### config.mk
export PLATFORM = asap7
export DESIGN_NAME = mul_bw_arbiter
export DESIGN_NICKNAME = d
export VERILOG_FILES = /design/src/rtl/mul_bw_arbiter.sv
export SDC_FILE = /design/constraint.sdc
export NUM_CORES = 1
export LEC_CHECK = 0
export ABC_AREA = 1
export BUFFER_PORTS_ARGS = -buffer_cell BUFx2_ASAP7_75t_R
export CAP_MARGIN = 20
export CORE_MARGIN = 1.2
export CORE_UTILIZATION = 45
export CORNER = BC
export DETAILED_ROUTE_END_ITERATION = 12
export PLACE_DENSITY_LB_ADDON = 0.3
export RECOVER_POWER = 50
export SYNTH_ARGS = -nofsm -noshare
export SYNTH_HDL_FRONTEND = slang
export SYNTH_SLANG_ARGS = --single-unit
### constraint.sdc
# times in ps, capacitances in fF
create_clock -name clock -period 570 [get_ports clock]
set_input_delay 142.5 -clock clock [delete_from_list [all_inputs] [get_ports clock]]
set_output_delay 142.5 -clock clock [all_outputs]
set_load 5 [all_outputs]
### src/rtl/mul_bw_arbiter.sv
// Round-robin arbiter sharing one 9x9 signed Baugh-Wooley multiplier among N_REQ requesters,
// with per-requester precision/approximation masks and a 2-stage valid/ready pipeline.

// Baugh-Wooley array: appr_mask[k]=0 drops all partial products of column k (low columns only),
// res_mask gates the upper N_BIT_RES product bits; all-ones masks give the exact product.
module mul_signed_bw #(
    parameter int MAC_IN_WIDTH  = 9,
    parameter int MAC_OUT_WIDTH = 18,
    parameter int N_BIT_RES     = 14,
    parameter int N_BIT_APPR    = 8
) (
    input  logic [MAC_IN_WIDTH-1:0]  a_i,
    input  logic [MAC_IN_WIDTH-1:0]  b_i,
    input  logic [N_BIT_RES-1:0]     res_mask_i,
    input  logic [N_BIT_APPR-1:0]    appr_mask_i,
    output logic [MAC_OUT_WIDTH-1:0] p_o
);
    localparam int W  = MAC_IN_WIDTH;
    localparam int OW = MAC_OUT_WIDTH;

    logic [OW-1:0] col_en;
    logic [OW-1:0] acc;
    logic          pp;

    always_comb begin
        col_en                 = '1;
        col_en[N_BIT_APPR-1:0] = appr_mask_i;
        acc                    = '0;
        pp                     = 1'b0;
        for (int i = 0; i < W; i++) begin
            for (int j = 0; j < W; j++) begin
                pp = a_i[i] & b_i[j];
                // mixed sign/magnitude terms are complemented; the constants below restore the sum
                if ((i == W-1) != (j == W-1)) pp = ~pp;
                pp  = pp & col_en[i+j];
                acc = acc + (OW'(pp) << (i+j));
            end
        end
        acc = acc + (OW'(1) << W) + (OW'(1) << (2*W-1));
        p_o = acc & {res_mask_i, {(OW-N_BIT_RES){1'b1}}};
    end
endmodule

module mul_bw_arbiter #(
    parameter int N_REQ         = 4,
    parameter int MAC_IN_WIDTH  = 9,
    parameter int MAC_OUT_WIDTH = 18,
    parameter int N_BIT_RES     = 14,
    parameter int N_BIT_APPR    = 8,
    parameter int TAG_W         = 4
) (
    input  logic                          clock,
    input  logic                          reset,
    input  logic [N_REQ-1:0]              req_valid,
    output logic [N_REQ-1:0]              req_ready,
    input  logic [N_REQ*MAC_IN_WIDTH-1:0] req_a,
    input  logic [N_REQ*MAC_IN_WIDTH-1:0] req_b,
    input  logic [N_REQ*TAG_W-1:0]        req_tag,
    input  logic                          cfg_we,
    input  logic [$clog2(N_REQ)-1:0]      cfg_id,
    input  logic [N_BIT_RES-1:0]          cfg_res_mask,
    input  logic [N_BIT_APPR-1:0]         cfg_appr_mask,
    output logic                          resp_valid,
    input  logic                          resp_ready,
    output logic [MAC_OUT_WIDTH-1:0]      resp_data,
    output logic [$clog2(N_REQ)-1:0]      resp_id,
    output logic [TAG_W-1:0]              resp_tag,
    output logic                          busy
);
    localparam int ID_W = $clog2(N_REQ);
    localparam int W    = MAC_IN_WIDTH;

    logic [N_BIT_RES-1:0]  cfg_res_q  [N_REQ];
    logic [N_BIT_APPR-1:0] cfg_appr_q [N_REQ];

    logic [ID_W-1:0] last_q, last_d;
    logic [ID_W-1:0] cand;
    logic [ID_W-1:0] grant_id;
    logic            grant_found;
    logic            s1_adv, s1_can_accept, handshake;

    logic                  s1_v_q, s1_v_d;
    logic [W-1:0]          s1_a_q, s1_a_d, s1_b_q, s1_b_d;
    logic [TAG_W-1:0]      s1_tag_q, s1_tag_d;
    logic [ID_W-1:0]       s1_id_q, s1_id_d;
    logic [N_BIT_RES-1:0]  s1_res_q, s1_res_d;
    logic [N_BIT_APPR-1:0] s1_appr_q, s1_appr_d;

    logic                     s2_v_q, s2_v_d;
    logic [MAC_OUT_WIDTH-1:0] s2_data_q, s2_data_d;
    logic [ID_W-1:0]          s2_id_q, s2_id_d;
    logic [TAG_W-1:0]         s2_tag_q, s2_tag_d;

    logic [MAC_OUT_WIDTH-1:0] mul_p;

    always_ff @(posedge clock) begin
        if (reset) begin
            for (int i = 0; i < N_REQ; i++) begin
                cfg_res_q[i]  <= '1;
                cfg_appr_q[i] <= '1;
            end
        end else if (cfg_we) begin
            cfg_res_q[cfg_id]  <= cfg_res_mask;
            cfg_appr_q[cfg_id] <= cfg_appr_mask;
        end
    end

    // search starts just after the last winner; N_REQ is a power of two so the add wraps
    always_comb begin
        grant_found = 1'b0;
        grant_id    = '0;
        cand        = '0;
        for (int k = 1; k <= N_REQ; k++) begin
            cand = last_q + ID_W'(k);
            if (!grant_found && req_valid[cand]) begin
                grant_found = 1'b1;
                grant_id    = cand;
            end
        end
    end

    assign s1_adv        = ~s2_v_q | resp_ready;
    assign s1_can_accept = ~s1_v_q | s1_adv;
    assign handshake     = grant_found & s1_can_accept;
    assign req_ready     = handshake ? (N_REQ'(1) << grant_id) : '0;

    mul_signed_bw #(
        .MAC_IN_WIDTH (MAC_IN_WIDTH),
        .MAC_OUT_WIDTH(MAC_OUT_WIDTH),
        .N_BIT_RES    (N_BIT_RES),
        .N_BIT_APPR   (N_BIT_APPR)
    ) u_mul (
        .a_i        (s1_a_q),
        .b_i        (s1_b_q),
        .res_mask_i (s1_res_q),
        .appr_mask_i(s1_appr_q),
        .p_o        (mul_p)
    );

    always_comb begin
        last_d    = last_q;
        s1_v_d    = s1_v_q;
        s1_a_d    = s1_a_q;
        s1_b_d    = s1_b_q;
        s1_tag_d  = s1_tag_q;
        s1_id_d   = s1_id_q;
        s1_res_d  = s1_res_q;
        s1_appr_d = s1_appr_q;
        s2_v_d    = s2_v_q;
        s2_data_d = s2_data_q;
        s2_id_d   = s2_id_q;
        s2_tag_d  = s2_tag_q;

        if (s1_adv) begin
            s1_v_d = 1'b0;
            s2_v_d = s1_v_q;
            if (s1_v_q) begin
                s2_data_d = mul_p;
                s2_id_d   = s1_id_q;
                s2_tag_d  = s1_tag_q;
            end
        end

        // masks are read before any same-edge config write lands
        if (handshake) begin
            last_d    = grant_id;
            s1_v_d    = 1'b1;
            s1_a_d    = req_a[int'(grant_id)*W +: W];
            s1_b_d    = req_b[int'(grant_id)*W +: W];
            s1_tag_d  = req_tag[int'(grant_id)*TAG_W +: TAG_W];
            s1_id_d   = grant_id;
            s1_res_d  = cfg_res_q[grant_id];
            s1_appr_d = cfg_appr_q[grant_id];
        end
    end

    always_ff @(posedge clock) begin
        if (reset) begin
            last_q    <= ID_W'(N_REQ-1);
            s1_v_q    <= 1'b0;
            s1_a_q    <= '0;
            s1_b_q    <= '0;
            s1_tag_q  <= '0;
            s1_id_q   <= '0;
            s1_res_q  <= '1;
            s1_appr_q <= '1;
            s2_v_q    <= 1'b0;
            s2_data_q <= '0;
            s2_id_q   <= '0;
            s2_tag_q  <= '0;
        end else begin
            last_q    <= last_d;
            s1_v_q    <= s1_v_d;
            s1_a_q    <= s1_a_d;
            s1_b_q    <= s1_b_d;
            s1_tag_q  <= s1_tag_d;
            s1_id_q   <= s1_id_d;
            s1_res_q  <= s1_res_d;
            s1_appr_q <= s1_appr_d;
            s2_v_q    <= s2_v_d;
            s2_data_q <= s2_data_d;
            s2_id_q   <= s2_id_d;
            s2_tag_q  <= s2_tag_d;
        end
    end

    assign resp_valid = s2_v_q;
    assign resp_data  = s2_data_q;
    assign resp_id    = s2_id_q;
    assign resp_tag   = s2_tag_q;
    assign busy       = s1_v_q | s2_v_q;
endmodule
==> metrics, run 1 <==
Inserted Diodes=0; maximum clock rate=1840 MHz; top cells by instance count after synthesis=INVx1_ASAP7_75t_R, DFFHQNx1_ASAP7_75t_R, AOI21x1_ASAP7_75t_R, NOR2x1_ASAP7_75t_R, OAI21x1_ASAP7_75t_R; DPL Wire Length=2610 um; hold-fix buffer count after cts=0; post-synthesis cell count=1,388; Clk network pwr share=10.5%; type of element launching the critical path=input port; insertion delay of the later-clocked pin in the worst-skew pair=65 ps; post-placement setup slack=54.3 ps; Worst IR Drop VDD=13.3 mV; num ports=150; Leak Pwr=0.106 uW; combined area of all synthesized cells=162 um2; total length of routed wires=3510 um; slew margin rel.=28.0%; M3 WL=1750 um; startpoint of the worst register-to-register path=s1_b_q[4]; Critical Path Stages=13; ranking of synthesized cells by area=DFFHQNx1_ASAP7_75t_R, AOI21x1_ASAP7_75t_R, INVx1_ASAP7_75t_R, NOR2x1_ASAP7_75t_R, OAI21x1_ASAP7_75t_R; Rows=69; source of the critical timing path=req_valid[3]; #FFs+latches synth=162; total of warnings raised by yosys=1; number of vias per cell=6.99; pin count of the biggest net entering global routing=66; clock buffers created by TritonCTS=17; die height=21.3 um; max-cap check violation count=0; layout cell share with drive strength beyond 1=25.9%; Data required, critical path=428 ps; most frequent cell on the critical path=NOR2x1_ASAP7_75t_R; status=completed; power per unit of standard cell area=21,500 nW/um2; area of the core=352 um2; Die X-Extent=21.3 um; H-tree depth=4; total global routing overflow=0; proportion of netlist area held by the largest area contributor=29.2%; flop2flop setup slack=60 ps; maximum fanout along the worst path=16; growth of design area from synthesis to finish=9.77%; chain of cells forming the critical path=BUFx2, AND2x2, AO21x2, NAND2x1, NAND2x1, NOR2x1, INVx1, AND3x1, NOR2x1, INVx4, NAND2x2, NOR2x1, BUFx2; number of distinct library cells after synthesis=32; area of the die=456 um2; GRT Overall Usage=9.38%; NetSw=1900 uW; Slowest-stage cell, CP=NOR2x1_ASAP7_75t_R; Net Sw Frac=50.0%; Final Total Pwr=3810 uW; part of the cycle the worst path needs=95.2%; CP peak stage delay=52 ps; count of endpoints failing setup in the final report=0; first-pass GRT wire length=5510 um; share of the yosys chip area belonging to registers=29.2%; kind of capture point of the worst setup path=primary output; slew at the pin closest to its max-slew limit=230 ps; Combinational Power Share=72.2%; Primary FF master, synth=DFFHQNx1_ASAP7_75t_R; count of buffer and inverter cells on the critical path=4; part of the power in registers=17.2%; drt wl/cell=2.14 um; clock slew at the register clock pins of the worst setup and hold paths=15 ps; cell internal power dissipation=1910 uW; FF-to-FF End=resp_data[16]; Top delay family on crit path=simple AND/OR/NAND/NOR gates; root buffer cell=BUFx4_ASAP7_75t_R; Final Wtd Congestion=0.585; Resized Gates After CTS=0; net count of the mapped netlist=1,550; Setup crit end=req_ready[0]; cell type with the largest total area after synthesis=DFFHQNx1_ASAP7_75t_R; Sink Count=162; clock tree from TritonCTS=built; initial core utilization=45.9%; Setup WS post-layout=27.6 ps; time the worst path needs with I/O delays and setup=542 ps; Mean Syn Cell Area=0.116 um2; setup total negative slack=0 ps; CTS Buffer Depth=2; via count of the first global-routing pass=10,904; number of failing hold endpoints at the final stage=0; fraction of registers with async set or reset after synthesis=0%; number of nets with antenna violations after routing=0; Setup Buffers After CTS=0; worst setup skew after layout=6.71 ps; R2R cell count=20; classification of the worst-slack hold path=reg -> reg; number of buffer cells added on primary ports=149; number of search-and-repair iterations in the first detailed-routing pass=4; DRC violations left=0; via total after detailed routing=11,467; most common cell in the netlist=INVx1_ASAP7_75t_R; max-slew violation total from the final report=0; total number of nets in the final design=1,653; detailed-routing wirelength on M2=1350 um; crit path DAT=400 ps; sum of M4 wire segment lengths after detailed routing=225 um; Crit Path Category=in -> out; unrepaired setup endpoints after global routing=no; DRC marker count from the first detailed-route iteration=218
==> state kept, by name (all words and copies together), names as in the netlist <==
register,count
s1_a_q,9
resp_valid,1
last_q,2
resp_id,2
s1_id_q,2
s1_b_q,9
s1_res_q,14
cfg_appr_q,32
cfg_res_q,56
s1_v_q,1
resp_data,18
s1_appr_q,8
resp_tag,4
s1_tag_q,4
==> how the worst min path moves through the flow <==
stage	to	from	cells past startpoint	slack [ps]
after floorplan	cfg_appr_q[1][7]	cfg_appr_q[1][7]	1	34
final	cfg_appr_q[1][0]	cfg_appr_q[1][0]	1	35
after CTS	cfg_res_q[1][6]	cfg_res_q[1][6]	1	36
after global placement	cfg_res_q[1][0]	cfg_res_q[1][0]	1	35
after global routing	cfg_res_q[1][1]	cfg_res_q[1][1]	1	36
after detailed placement	cfg_res_q[1][4]	cfg_res_q[1][4]	1	36
==> final cells by class <==
cell class                 count  area (um2)
fill                        1924         175
multi-input combinational    859        95.1
sequential                   162        47.2
inverter                     284        12.5
timing repair buffer         167        12.4
clock buffer                  21        4.02
tap                          138        4.02
clock inverter                10        2.14
==> power groups by stage <==
| stage | combinational, uW | clock (uW) | sequential, uW |
|---|---|---|---|
| final | 2750 | 401 | 656 |
| after global routing | 2880 | 418 | 661 |
| after CTS | 2750 | 404 | 656 |
| after detailed placement | 2740 | 0 | 671 |
| after global placement | 2730 | 0 | 670 |
| after floorplan | 2560 | 0 | 629 |
==> per-stage QoR <==
step | area, um2 | cells | hold slack [ps] | util (%)
floorplan | 162 | 1388 | 34.4 | -
global route | 177 | 1641 | 36.4 | 50.4
finish | 177 | 1641 | 35.4 | 50.4
CTS | 178 | 1641 | 35.7 | 50.4
global placement | 171 | 1610 | 35.1 | 48.7
detailed placement | 171 | 1610 | 35.5 | 48.7
==> metal layers <==
metal | vias up | share of wire [%] | GRT usage, %
M1 | 4538 | - | -
M2 | 6268 | 38 | 20.7
M3 | 510 | 50 | 19.4
M4 | 151 | 6.4 | 2.24
M5 | 0 | 5.2 | 3.13
M6 | 0 | 0 | 0
M7 | - | 0 | 0
==> cells in the final DEF, fill, tap and decap left out, drive strengths merged <==
master	Yosys	layout
AND3	65	65
AO32	9	9
AND4	1	1
OR2	33	33
XNOR2	3	3
NAND2	73	73
XOR2	34	34
DFFHQN	162	162
OAI21	84	84
NAND3	2	2
OA21	72	72
AOI22	45	45
FA	42	42
AO21	81	81
AND2	40	40
CKINVDC	0	5
OR3	2	2
BUF	83	188
OA211	3	3
INV	284	289
AOI211	22	22
MAJ	1	1
AOI21	120	120
NOR2	121	121
OR4	6	6
==> cell families after synthesis <==
kind of cell    Yosys count  share of synthesized area (%)
buf+inv                 367                           11.9
simple gates            343                           18.9
fa+ha+maj                43                           5.39
compound gates          436                           31.0
flops                   162                           29.2
xor+xnor                 37                           3.67
==> worst register-to-register path, delay by kind of cell, from the launching register on <==
kind	cells	stage delay (ps)
adder cells (fa/ha/maj)	5	192
AND/OR/NAND/NOR	4	91
buffers and inverters	5	86
AO/OA/AOI/OAI	6	73
flip-flops	1	55
(Power assumes the default switching activity.)
==> run 2, diff against run 1 <==
ABC_AREA = default   (was 1)
SETUP_SLACK_MARGIN = 40.0   (was default)
==> metrics, run 2 <==
status=complete, but fails checks; violations in the final reports=max-capacitance violations, max-slew violations; cell internal power dissipation=1150 uW (-39%); Placed Instances=1,482 (-8.0%); Top reg by flops=cfg_res_q; number of search-and-repair iterations in the first detailed-routing pass=4 (unchanged); Combinational Power Share=46.4% (-26 points); Critical Path Stages=8 (-5); maximum fanout along the worst path=104 (+88); Rows=67 (-2.9%); DRC marker count from the first detailed-route iteration=273 (+25%); chain of cells forming the critical path=BUFx2, NAND2x1, OA211x2, NOR3x1, BUFx2, OA211x2, OR3x1, AO21x1; number of nets with antenna violations after routing=0 (unchanged); kind of capture point of the worst setup path=register; hold path depth=1 (unchanged); Clk network pwr share=24.4% (+14 points); ranking of synthesized cells by area=DFFHQNx1_ASAP7_75t_R, OR3x1_ASAP7_75t_R, INVx1_ASAP7_75t_R, FAx1_ASAP7_75t_R, OA211x2_ASAP7_75t_R; Leak Pwr=0.112 uW (+5.6%); most common cell after layout, fill and taps aside=INVx1_ASAP7_75t_R; Worst IR Drop VDD=4.74 mV (-64%); slew at the pin closest to its max-slew limit=437 ps (+207 ps); total of warnings raised by yosys=1 (unchanged); net count of the mapped netlist=1,425 (-8.1%); clock slew at the register clock pins of the worst setup and hold paths=14 ps (about the same); pin count of the biggest net entering global routing=105 (+59%); crit path DAT=573 ps (+174 ps); die height=20.8 um (-2.4%); drt wl/cell=2.23 um (+4.3%); Die X-Extent=20.8 um (-2.4%); DPL Wire Length=2440 um (-6.8%); M3 WL=1660 um (-5.4%); final core utilization=51.1% (+0.75 points); Crit Path Category=in -> reg; number of buffer cells added on primary ports=149 (unchanged); maximum clock rate=1940 MHz (+5.1%); combined area of all synthesized cells=153 um2 (-5.3%); total number of nets in the final design=1,530 (-7.4%); clock tree from TritonCTS=built; clock buffers created by TritonCTS=17 (unchanged); number of failing hold endpoints at the final stage=0 (unchanged); register cell area after layout=47.3 um2 (about the same); detailed-routing wirelength on M2=1280 um (-4.5%); first-pass GRT wire length=5200 um (-5.5%); GRT Overall Usage=9.38% (about the same); max-slew violation total from the final report=105 (+105); #FFs+latches synth=162 (unchanged); area of the core=332 um2 (-5.7%); Mean Syn Cell Area=0.121 um2 (+4.0%); most common cell in the netlist=INVx1_ASAP7_75t_R; multi-input gate area in the final layout=89.9 um2 (-5.4%); Top delay family on crit path=compound AO/OA/AOI/OAI gates; fraction of registers with async set or reset after synthesis=0% (unchanged); CTS Buffer Depth=2 (unchanged); part of the power in registers=29.2% (+12 points); time the worst path needs with I/O delays and setup=516 ps (-26.4 ps); top cells by instance count after synthesis=INVx1_ASAP7_75t_R, DFFHQNx1_ASAP7_75t_R, OR3x1_ASAP7_75t_R, BUFx2_ASAP7_75t_R, NAND2x1_ASAP7_75t_R; number of vias per cell=7.23 (+3.5%); Slowest-stage cell, CP=BUFx2_ASAP7_75t_R; root buffer cell=BUFx4_ASAP7_75t_R; DRC violations left=0 (unchanged); unrepaired setup endpoints after global routing=no; part of the cycle the worst path needs=90.5% (-4.6 points); max-cap check violation count=1 (+1); via total after detailed routing=10,957 (-4.4%); total global routing overflow=0 (unchanged); slew margin rel.=-36.7% (-65 points); power per unit of standard cell area=10,600 nW/um2 (-51%); setup total negative slack=0 ps (unchanged); count of endpoints failing setup in the final report=0 (unchanged); fin cells=1,515 (-7.7%); total length of routed wires=3370 um (-3.7%); area of the die=434 um2 (-4.7%); count of buffer and inverter cells on the critical path=2 (-2); Inserted Diodes=0 (unchanged); NetSw=645 uW (-66%); Sink Count=162 (unchanged); H-tree depth=4 (unchanged); proportion of netlist area held by the largest area contributor=30.9% (+1.6 points); growth of design area from synthesis to finish=11.0%; via count of the first global-routing pass=10,252 (-6.0%); filler instances=1,766 (-8.2%); worst setup skew after layout=5.37 ps (-1.34 ps); share of the yosys chip area belonging to registers=30.9% (+1.6 points); sum of M4 wire segment lengths after detailed routing=223 um (-0.89%); Net Sw Frac=35.8% (-14 points); classification of the worst-slack hold path=reg -> reg; Final Wtd Congestion=0.566 (-3.3%); Primary FF master, synth=DFFHQNx1_ASAP7_75t_R; insertion delay of the later-clocked pin in the worst-skew pair=66 ps (about the same); type of element launching the critical path=input port; top library cells by usage in the layout, fill and taps aside=INVx1_ASAP7_75t_R, DFFHQNx1_ASAP7_75t_R, BUFx2_ASAP7_75t_R; initial core utilization=46.0% (+0.16 points); layout cell share with drive strength beyond 1=40.7% (+15 points); CP peak stage delay=94 ps (+43 ps); cell type with the largest total area after synthesis=DFFHQNx1_ASAP7_75t_R; post-synthesis cell count=1,263 (-9.0%); num ports=150 (unchanged); number of flip-flops under the largest register name=56 (unchanged); Data required, critical path=627 ps (+200 ps); number of distinct library cells after synthesis=41 (+28%); R2R cell count=19 (-5.0%)
run 2: metrics by stage:
stage	power (uW)	hold WS, ps	worst slack (ps)	instance area [um2]
final	1800	39.0	54.0	170
after global routing	1850	39.6	40.4	170
after CTS	1810	39.0	45.6	170
after detailed placement	1370	38.4	47.2	163
after global placement	1370	38.5	50.2	163
after floorplan	1280	37.5	70.6	153
run 2: cells by family (layout without fill, tap and decap cells):
family,after synthesis,count (layout),synth area share (%)
xor gates and xnor gates,58,58,6.13
adders and majority gates,60,60,7.15
DFF,162,162,30.9
and+or+nand+nor,405,405,23.6
buffers and inverters,290,408,10.2
AOI/OAI and AO/OA,288,288,22.0
run 2: path summary, 6_finish.rpt:
| path | endpoint | slack [ps] | startpoint |
|---|---|---|---|
| worst max-delay path | s1_res_q[2] | 54 | req_valid[3] |
| worst min-delay path | cfg_appr_q[2][1] | 39 | cfg_appr_q[2][1] |
| worst max register to register | resp_data[14] | 57 | s1_b_q[1] |
| worst min register to register | cfg_appr_q[2][1] | 39 | cfg_appr_q[2][1] |
run 2: metal layers:
layer	track usage, %	part of all wire (%)	vias to the layer above
M1	-	-	4252
M2	20.9	38	5992
M3	19.1	49	531
M4	2.11	6.6	182
M5	3.57	6.3	0
M6	0	0	0
M7	0	0	-
run 2: cell type report:
class | count | share of cell area, %
Clock buffer | 22 | 2.68
Clock inverter | 10 | 1.16
Multi-Input combinational cell | 811 | 53.0
Timing Repair Buffer | 175 | 7.87
Sequential cell | 162 | 27.8
Inverter | 201 | 5.18
Tap cell | 134 | 2.30
run 2: what timing repair did:
| item | in CTS | in global routing |
|---|---|---|
| hold buffers | 0 | 0 |
| resized for setup | 0 | 3 |
| setup endpoints to repair | 0 | 2 |
| setup buffers | 0 | 1 |
run 2: power by group through the flow:
stage | clock network [uW] | registers (uW) | logic, uW
2_1_floorplan | 0 | 524 | 752
3_3_place_gp | 0 | 539 | 832
3_5_place_dp | 0 | 540 | 835
4_1_cts | 441 | 525 | 838
5_1_grt | 456 | 528 | 870
6_report | 439 | 525 | 836
==> run 3, diff against run 2 <==
CTS_BUF_LIST = BUFx4_ASAP7_75t_R   (was default)
==> metrics, run 3 (same netlist as run 2, synthesis figures left out) <==
status=complete, but fails checks; violations in the final reports=max-capacitance violations, max-slew violations; number of search-and-repair iterations in the first detailed-routing pass=4 (unchanged); num ports=150 (unchanged); GRT Overall Usage=9.34% (-0.042 points); max-cap check violation count=1 (unchanged); area of the die=434 um2 (unchanged); part of the power in registers=31.9% (+2.7 points); Slowest-stage cell, CP=DFFHQNx1_ASAP7_75t_R; DRC violations left=0 (unchanged); pin count of the biggest net entering global routing=105 (unchanged); number of nets with antenna violations after routing=0 (unchanged); Die X-Extent=20.8 um (unchanged); area of the core=332 um2 (unchanged); clock tree from TritonCTS=built; number of flip-flops under the largest register name=56 (unchanged); growth of design area from synthesis to finish=9.42%; chain of cells forming the critical path=OR2x2, XNOR2x2, XNOR2x2, NOR2x1, FAx1, INVx1, FAx1, BUFx3, OR3x1, FAx1, FAx1, MAJx2, MAJx2, AO21x1, OR4x1, AND3x1, XNOR2x1, OAI21x1, OA211x2; time the worst path needs with I/O delays and setup=513 ps (-3.35 ps); Final Wtd Congestion=0.566 (unchanged); kind of capture point of the worst setup path=register; Rows=67 (unchanged); Sink Count=162 (unchanged); Top reg by flops=cfg_res_q; total length of routed wires=3350 um (-0.59%); maximum fanout along the worst path=11 (-89%); slew at the pin closest to its max-slew limit=401 ps (-36.0 ps); most common cell after layout, fill and taps aside=INVx1_ASAP7_75t_R; via total after detailed routing=11,009 (+0.47%); via count of the first global-routing pass=10,279 (+0.26%); Crit Path Category=reg -> reg; insertion delay of the later-clocked pin in the worst-skew pair=60 ps (-6 ps); unrepaired setup endpoints after global routing=no; Worst IR Drop VDD=4.25 mV (-10%); crit path DAT=562 ps (-12 ps); drt wl/cell=2.21 um (-0.59%); DPL Wire Length=2440 um (unchanged); cell internal power dissipation=1010 uW (-13%); first-pass GRT wire length=5190 um (-0.31%); fin cells=1,515 (unchanged); part of the cycle the worst path needs=89.9% (-0.59 points); setup total negative slack=0 ps (unchanged); Placed Instances=1,482 (unchanged); total number of nets in the final design=1,530 (unchanged); CP peak stage delay=67 ps (-27 ps); power per unit of standard cell area=9800 nW/um2 (-7.6%); layout cell share with drive strength beyond 1=40.7% (unchanged); NetSw=631 uW (-2.2%); H-tree depth=4 (unchanged); flop2flop setup slack=57 ps (about the same); number of failing hold endpoints at the final stage=0 (unchanged); most frequent cell on the critical path=FAx1_ASAP7_75t_R; Data required, critical path=619 ps (-8 ps); worst setup skew after layout=5.62 ps (+0.247 ps); clock slew at the register clock pins of the worst setup and hold paths=22 ps (+7 ps); Leak Pwr=0.110 uW (-2.5%); root buffer cell=BUFx4_ASAP7_75t_R; classification of the worst-slack hold path=reg -> reg; maximum clock rate=1950 MHz (+0.65%); top library cells by usage in the layout, fill and taps aside=INVx1_ASAP7_75t_R, DFFHQNx1_ASAP7_75t_R, BUFx2_ASAP7_75t_R; number of buffer cells added on primary ports=149 (unchanged); Inserted Diodes=0 (unchanged); type of element launching the critical path=register; Net Sw Frac=38.5% (+2.6 points); count of endpoints failing setup in the final report=0 (unchanged); Clk network pwr share=17.3% (-7.1 points); DRC marker count from the first detailed-route iteration=300 (+9.9%); clock buffers created by TritonCTS=17 (unchanged); CTS Buffer Depth=2 (unchanged); slew margin rel.=-25.4% (+11 points); die height=20.8 um (unchanged); max-slew violation total from the final report=105 (unchanged); initial core utilization=46.0% (unchanged); number of vias per cell=7.27 (+0.47%); Combinational Power Share=50.8% (+4.4 points); total global routing overflow=0 (unchanged)
==> run 3: cell types whose count changed in the layout (fill, tap and decap cells not counted), moves of 2 or more <==
cell,delta
INVx4_ASAP7_75t_R,+2
INVx2_ASAP7_75t_R,+2
BUFx10_ASAP7_75t_R,-16
BUFx4_ASAP7_75t_R,+17
BUFx24_ASAP7_75t_R,-2
BUFx4f_ASAP7_75t_R,-2
BUFx3_ASAP7_75t_R,-2
==> run 3: worst max-delay path, delay by kind of cell, from the launching register on <==
| kind | cells | cell delay [ps] |
|---|---|---|
| compound gates | 3 | 51 |
| flops | 1 | 67 |
| fa+ha+maj | 6 | 175 |
| buf+inv | 2 | 32 |
| simple gates | 5 | 113 |
| xor+xnor | 3 | 65 |
==> run 3: layout make-up <==
class,count,area (um2)
inverters,201,8.79
repair buffers,175,13.3
clock inverters,14,2.26
flip-flops and latches,162,47.3
multi-input cells,811,89.9
clock buffers,18,1.84
fillers,1776,165
well taps,134,3.91
==> run 3: through the flow <==
stage / hold slack (ps) / worst slack (ps) / instance area, um2 / total power, uW / utilization [%]
2_1_floorplan: 37.5 / 70.6 / 153 / 1280 / -
3_3_place_gp: 38.5 / 50.2 / 163 / 1370 / 49.1
3_5_place_dp: 38.4 / 47.2 / 163 / 1370 / 49.2
4_1_cts: 39.0 / 45.4 / 168 / 1650 / 50.4
5_1_grt: 40.1 / 39.8 / 167 / 1690 / 50.4
6_report: 39.1 / 57.3 / 167 / 1640 / 50.4
==> run 3: path summary, 6_finish.rpt <==
check,start,endpoint,cells past startpoint
min reg2reg,cfg_appr_q[2][1],cfg_appr_q[2][1],1
max reg2reg,s1_b_q[1],resp_data[14],19
max,s1_b_q[1],resp_data[14],19
min,cfg_appr_q[2][1],cfg_appr_q[2][1],1
==> run 3: timing repair <==
item                                    4_1_cts  5_1_grt
hold buffers                                  0        0
gates resized for setup                       0        3
endpoints found under the setup margin        0        2
setup buffers                                 0        1
==> run 3: power groups by stage <==
| stage | logic [uW] | clock network [uW] | registers, uW |
|---|---|---|---|
| floorplan | 752 | 0 | 524 |
| global placement | 832 | 0 | 539 |
| detailed placement | 835 | 0 | 540 |
| global route | 869 | 298 | 525 |
| finish | 833 | 284 | 522 |
| CTS | 838 | 286 | 522 |
==> run 3: routing by layer <==
metal,wire [um],vias to the layer above,global-route usage (%)
M4,230,174,1.82
M3,1650,593,19.2
M6,0,0,0
M1,-,4251,-
M2,1260,5991,20.7
M5,216,0,3.71
M7,0,-,0
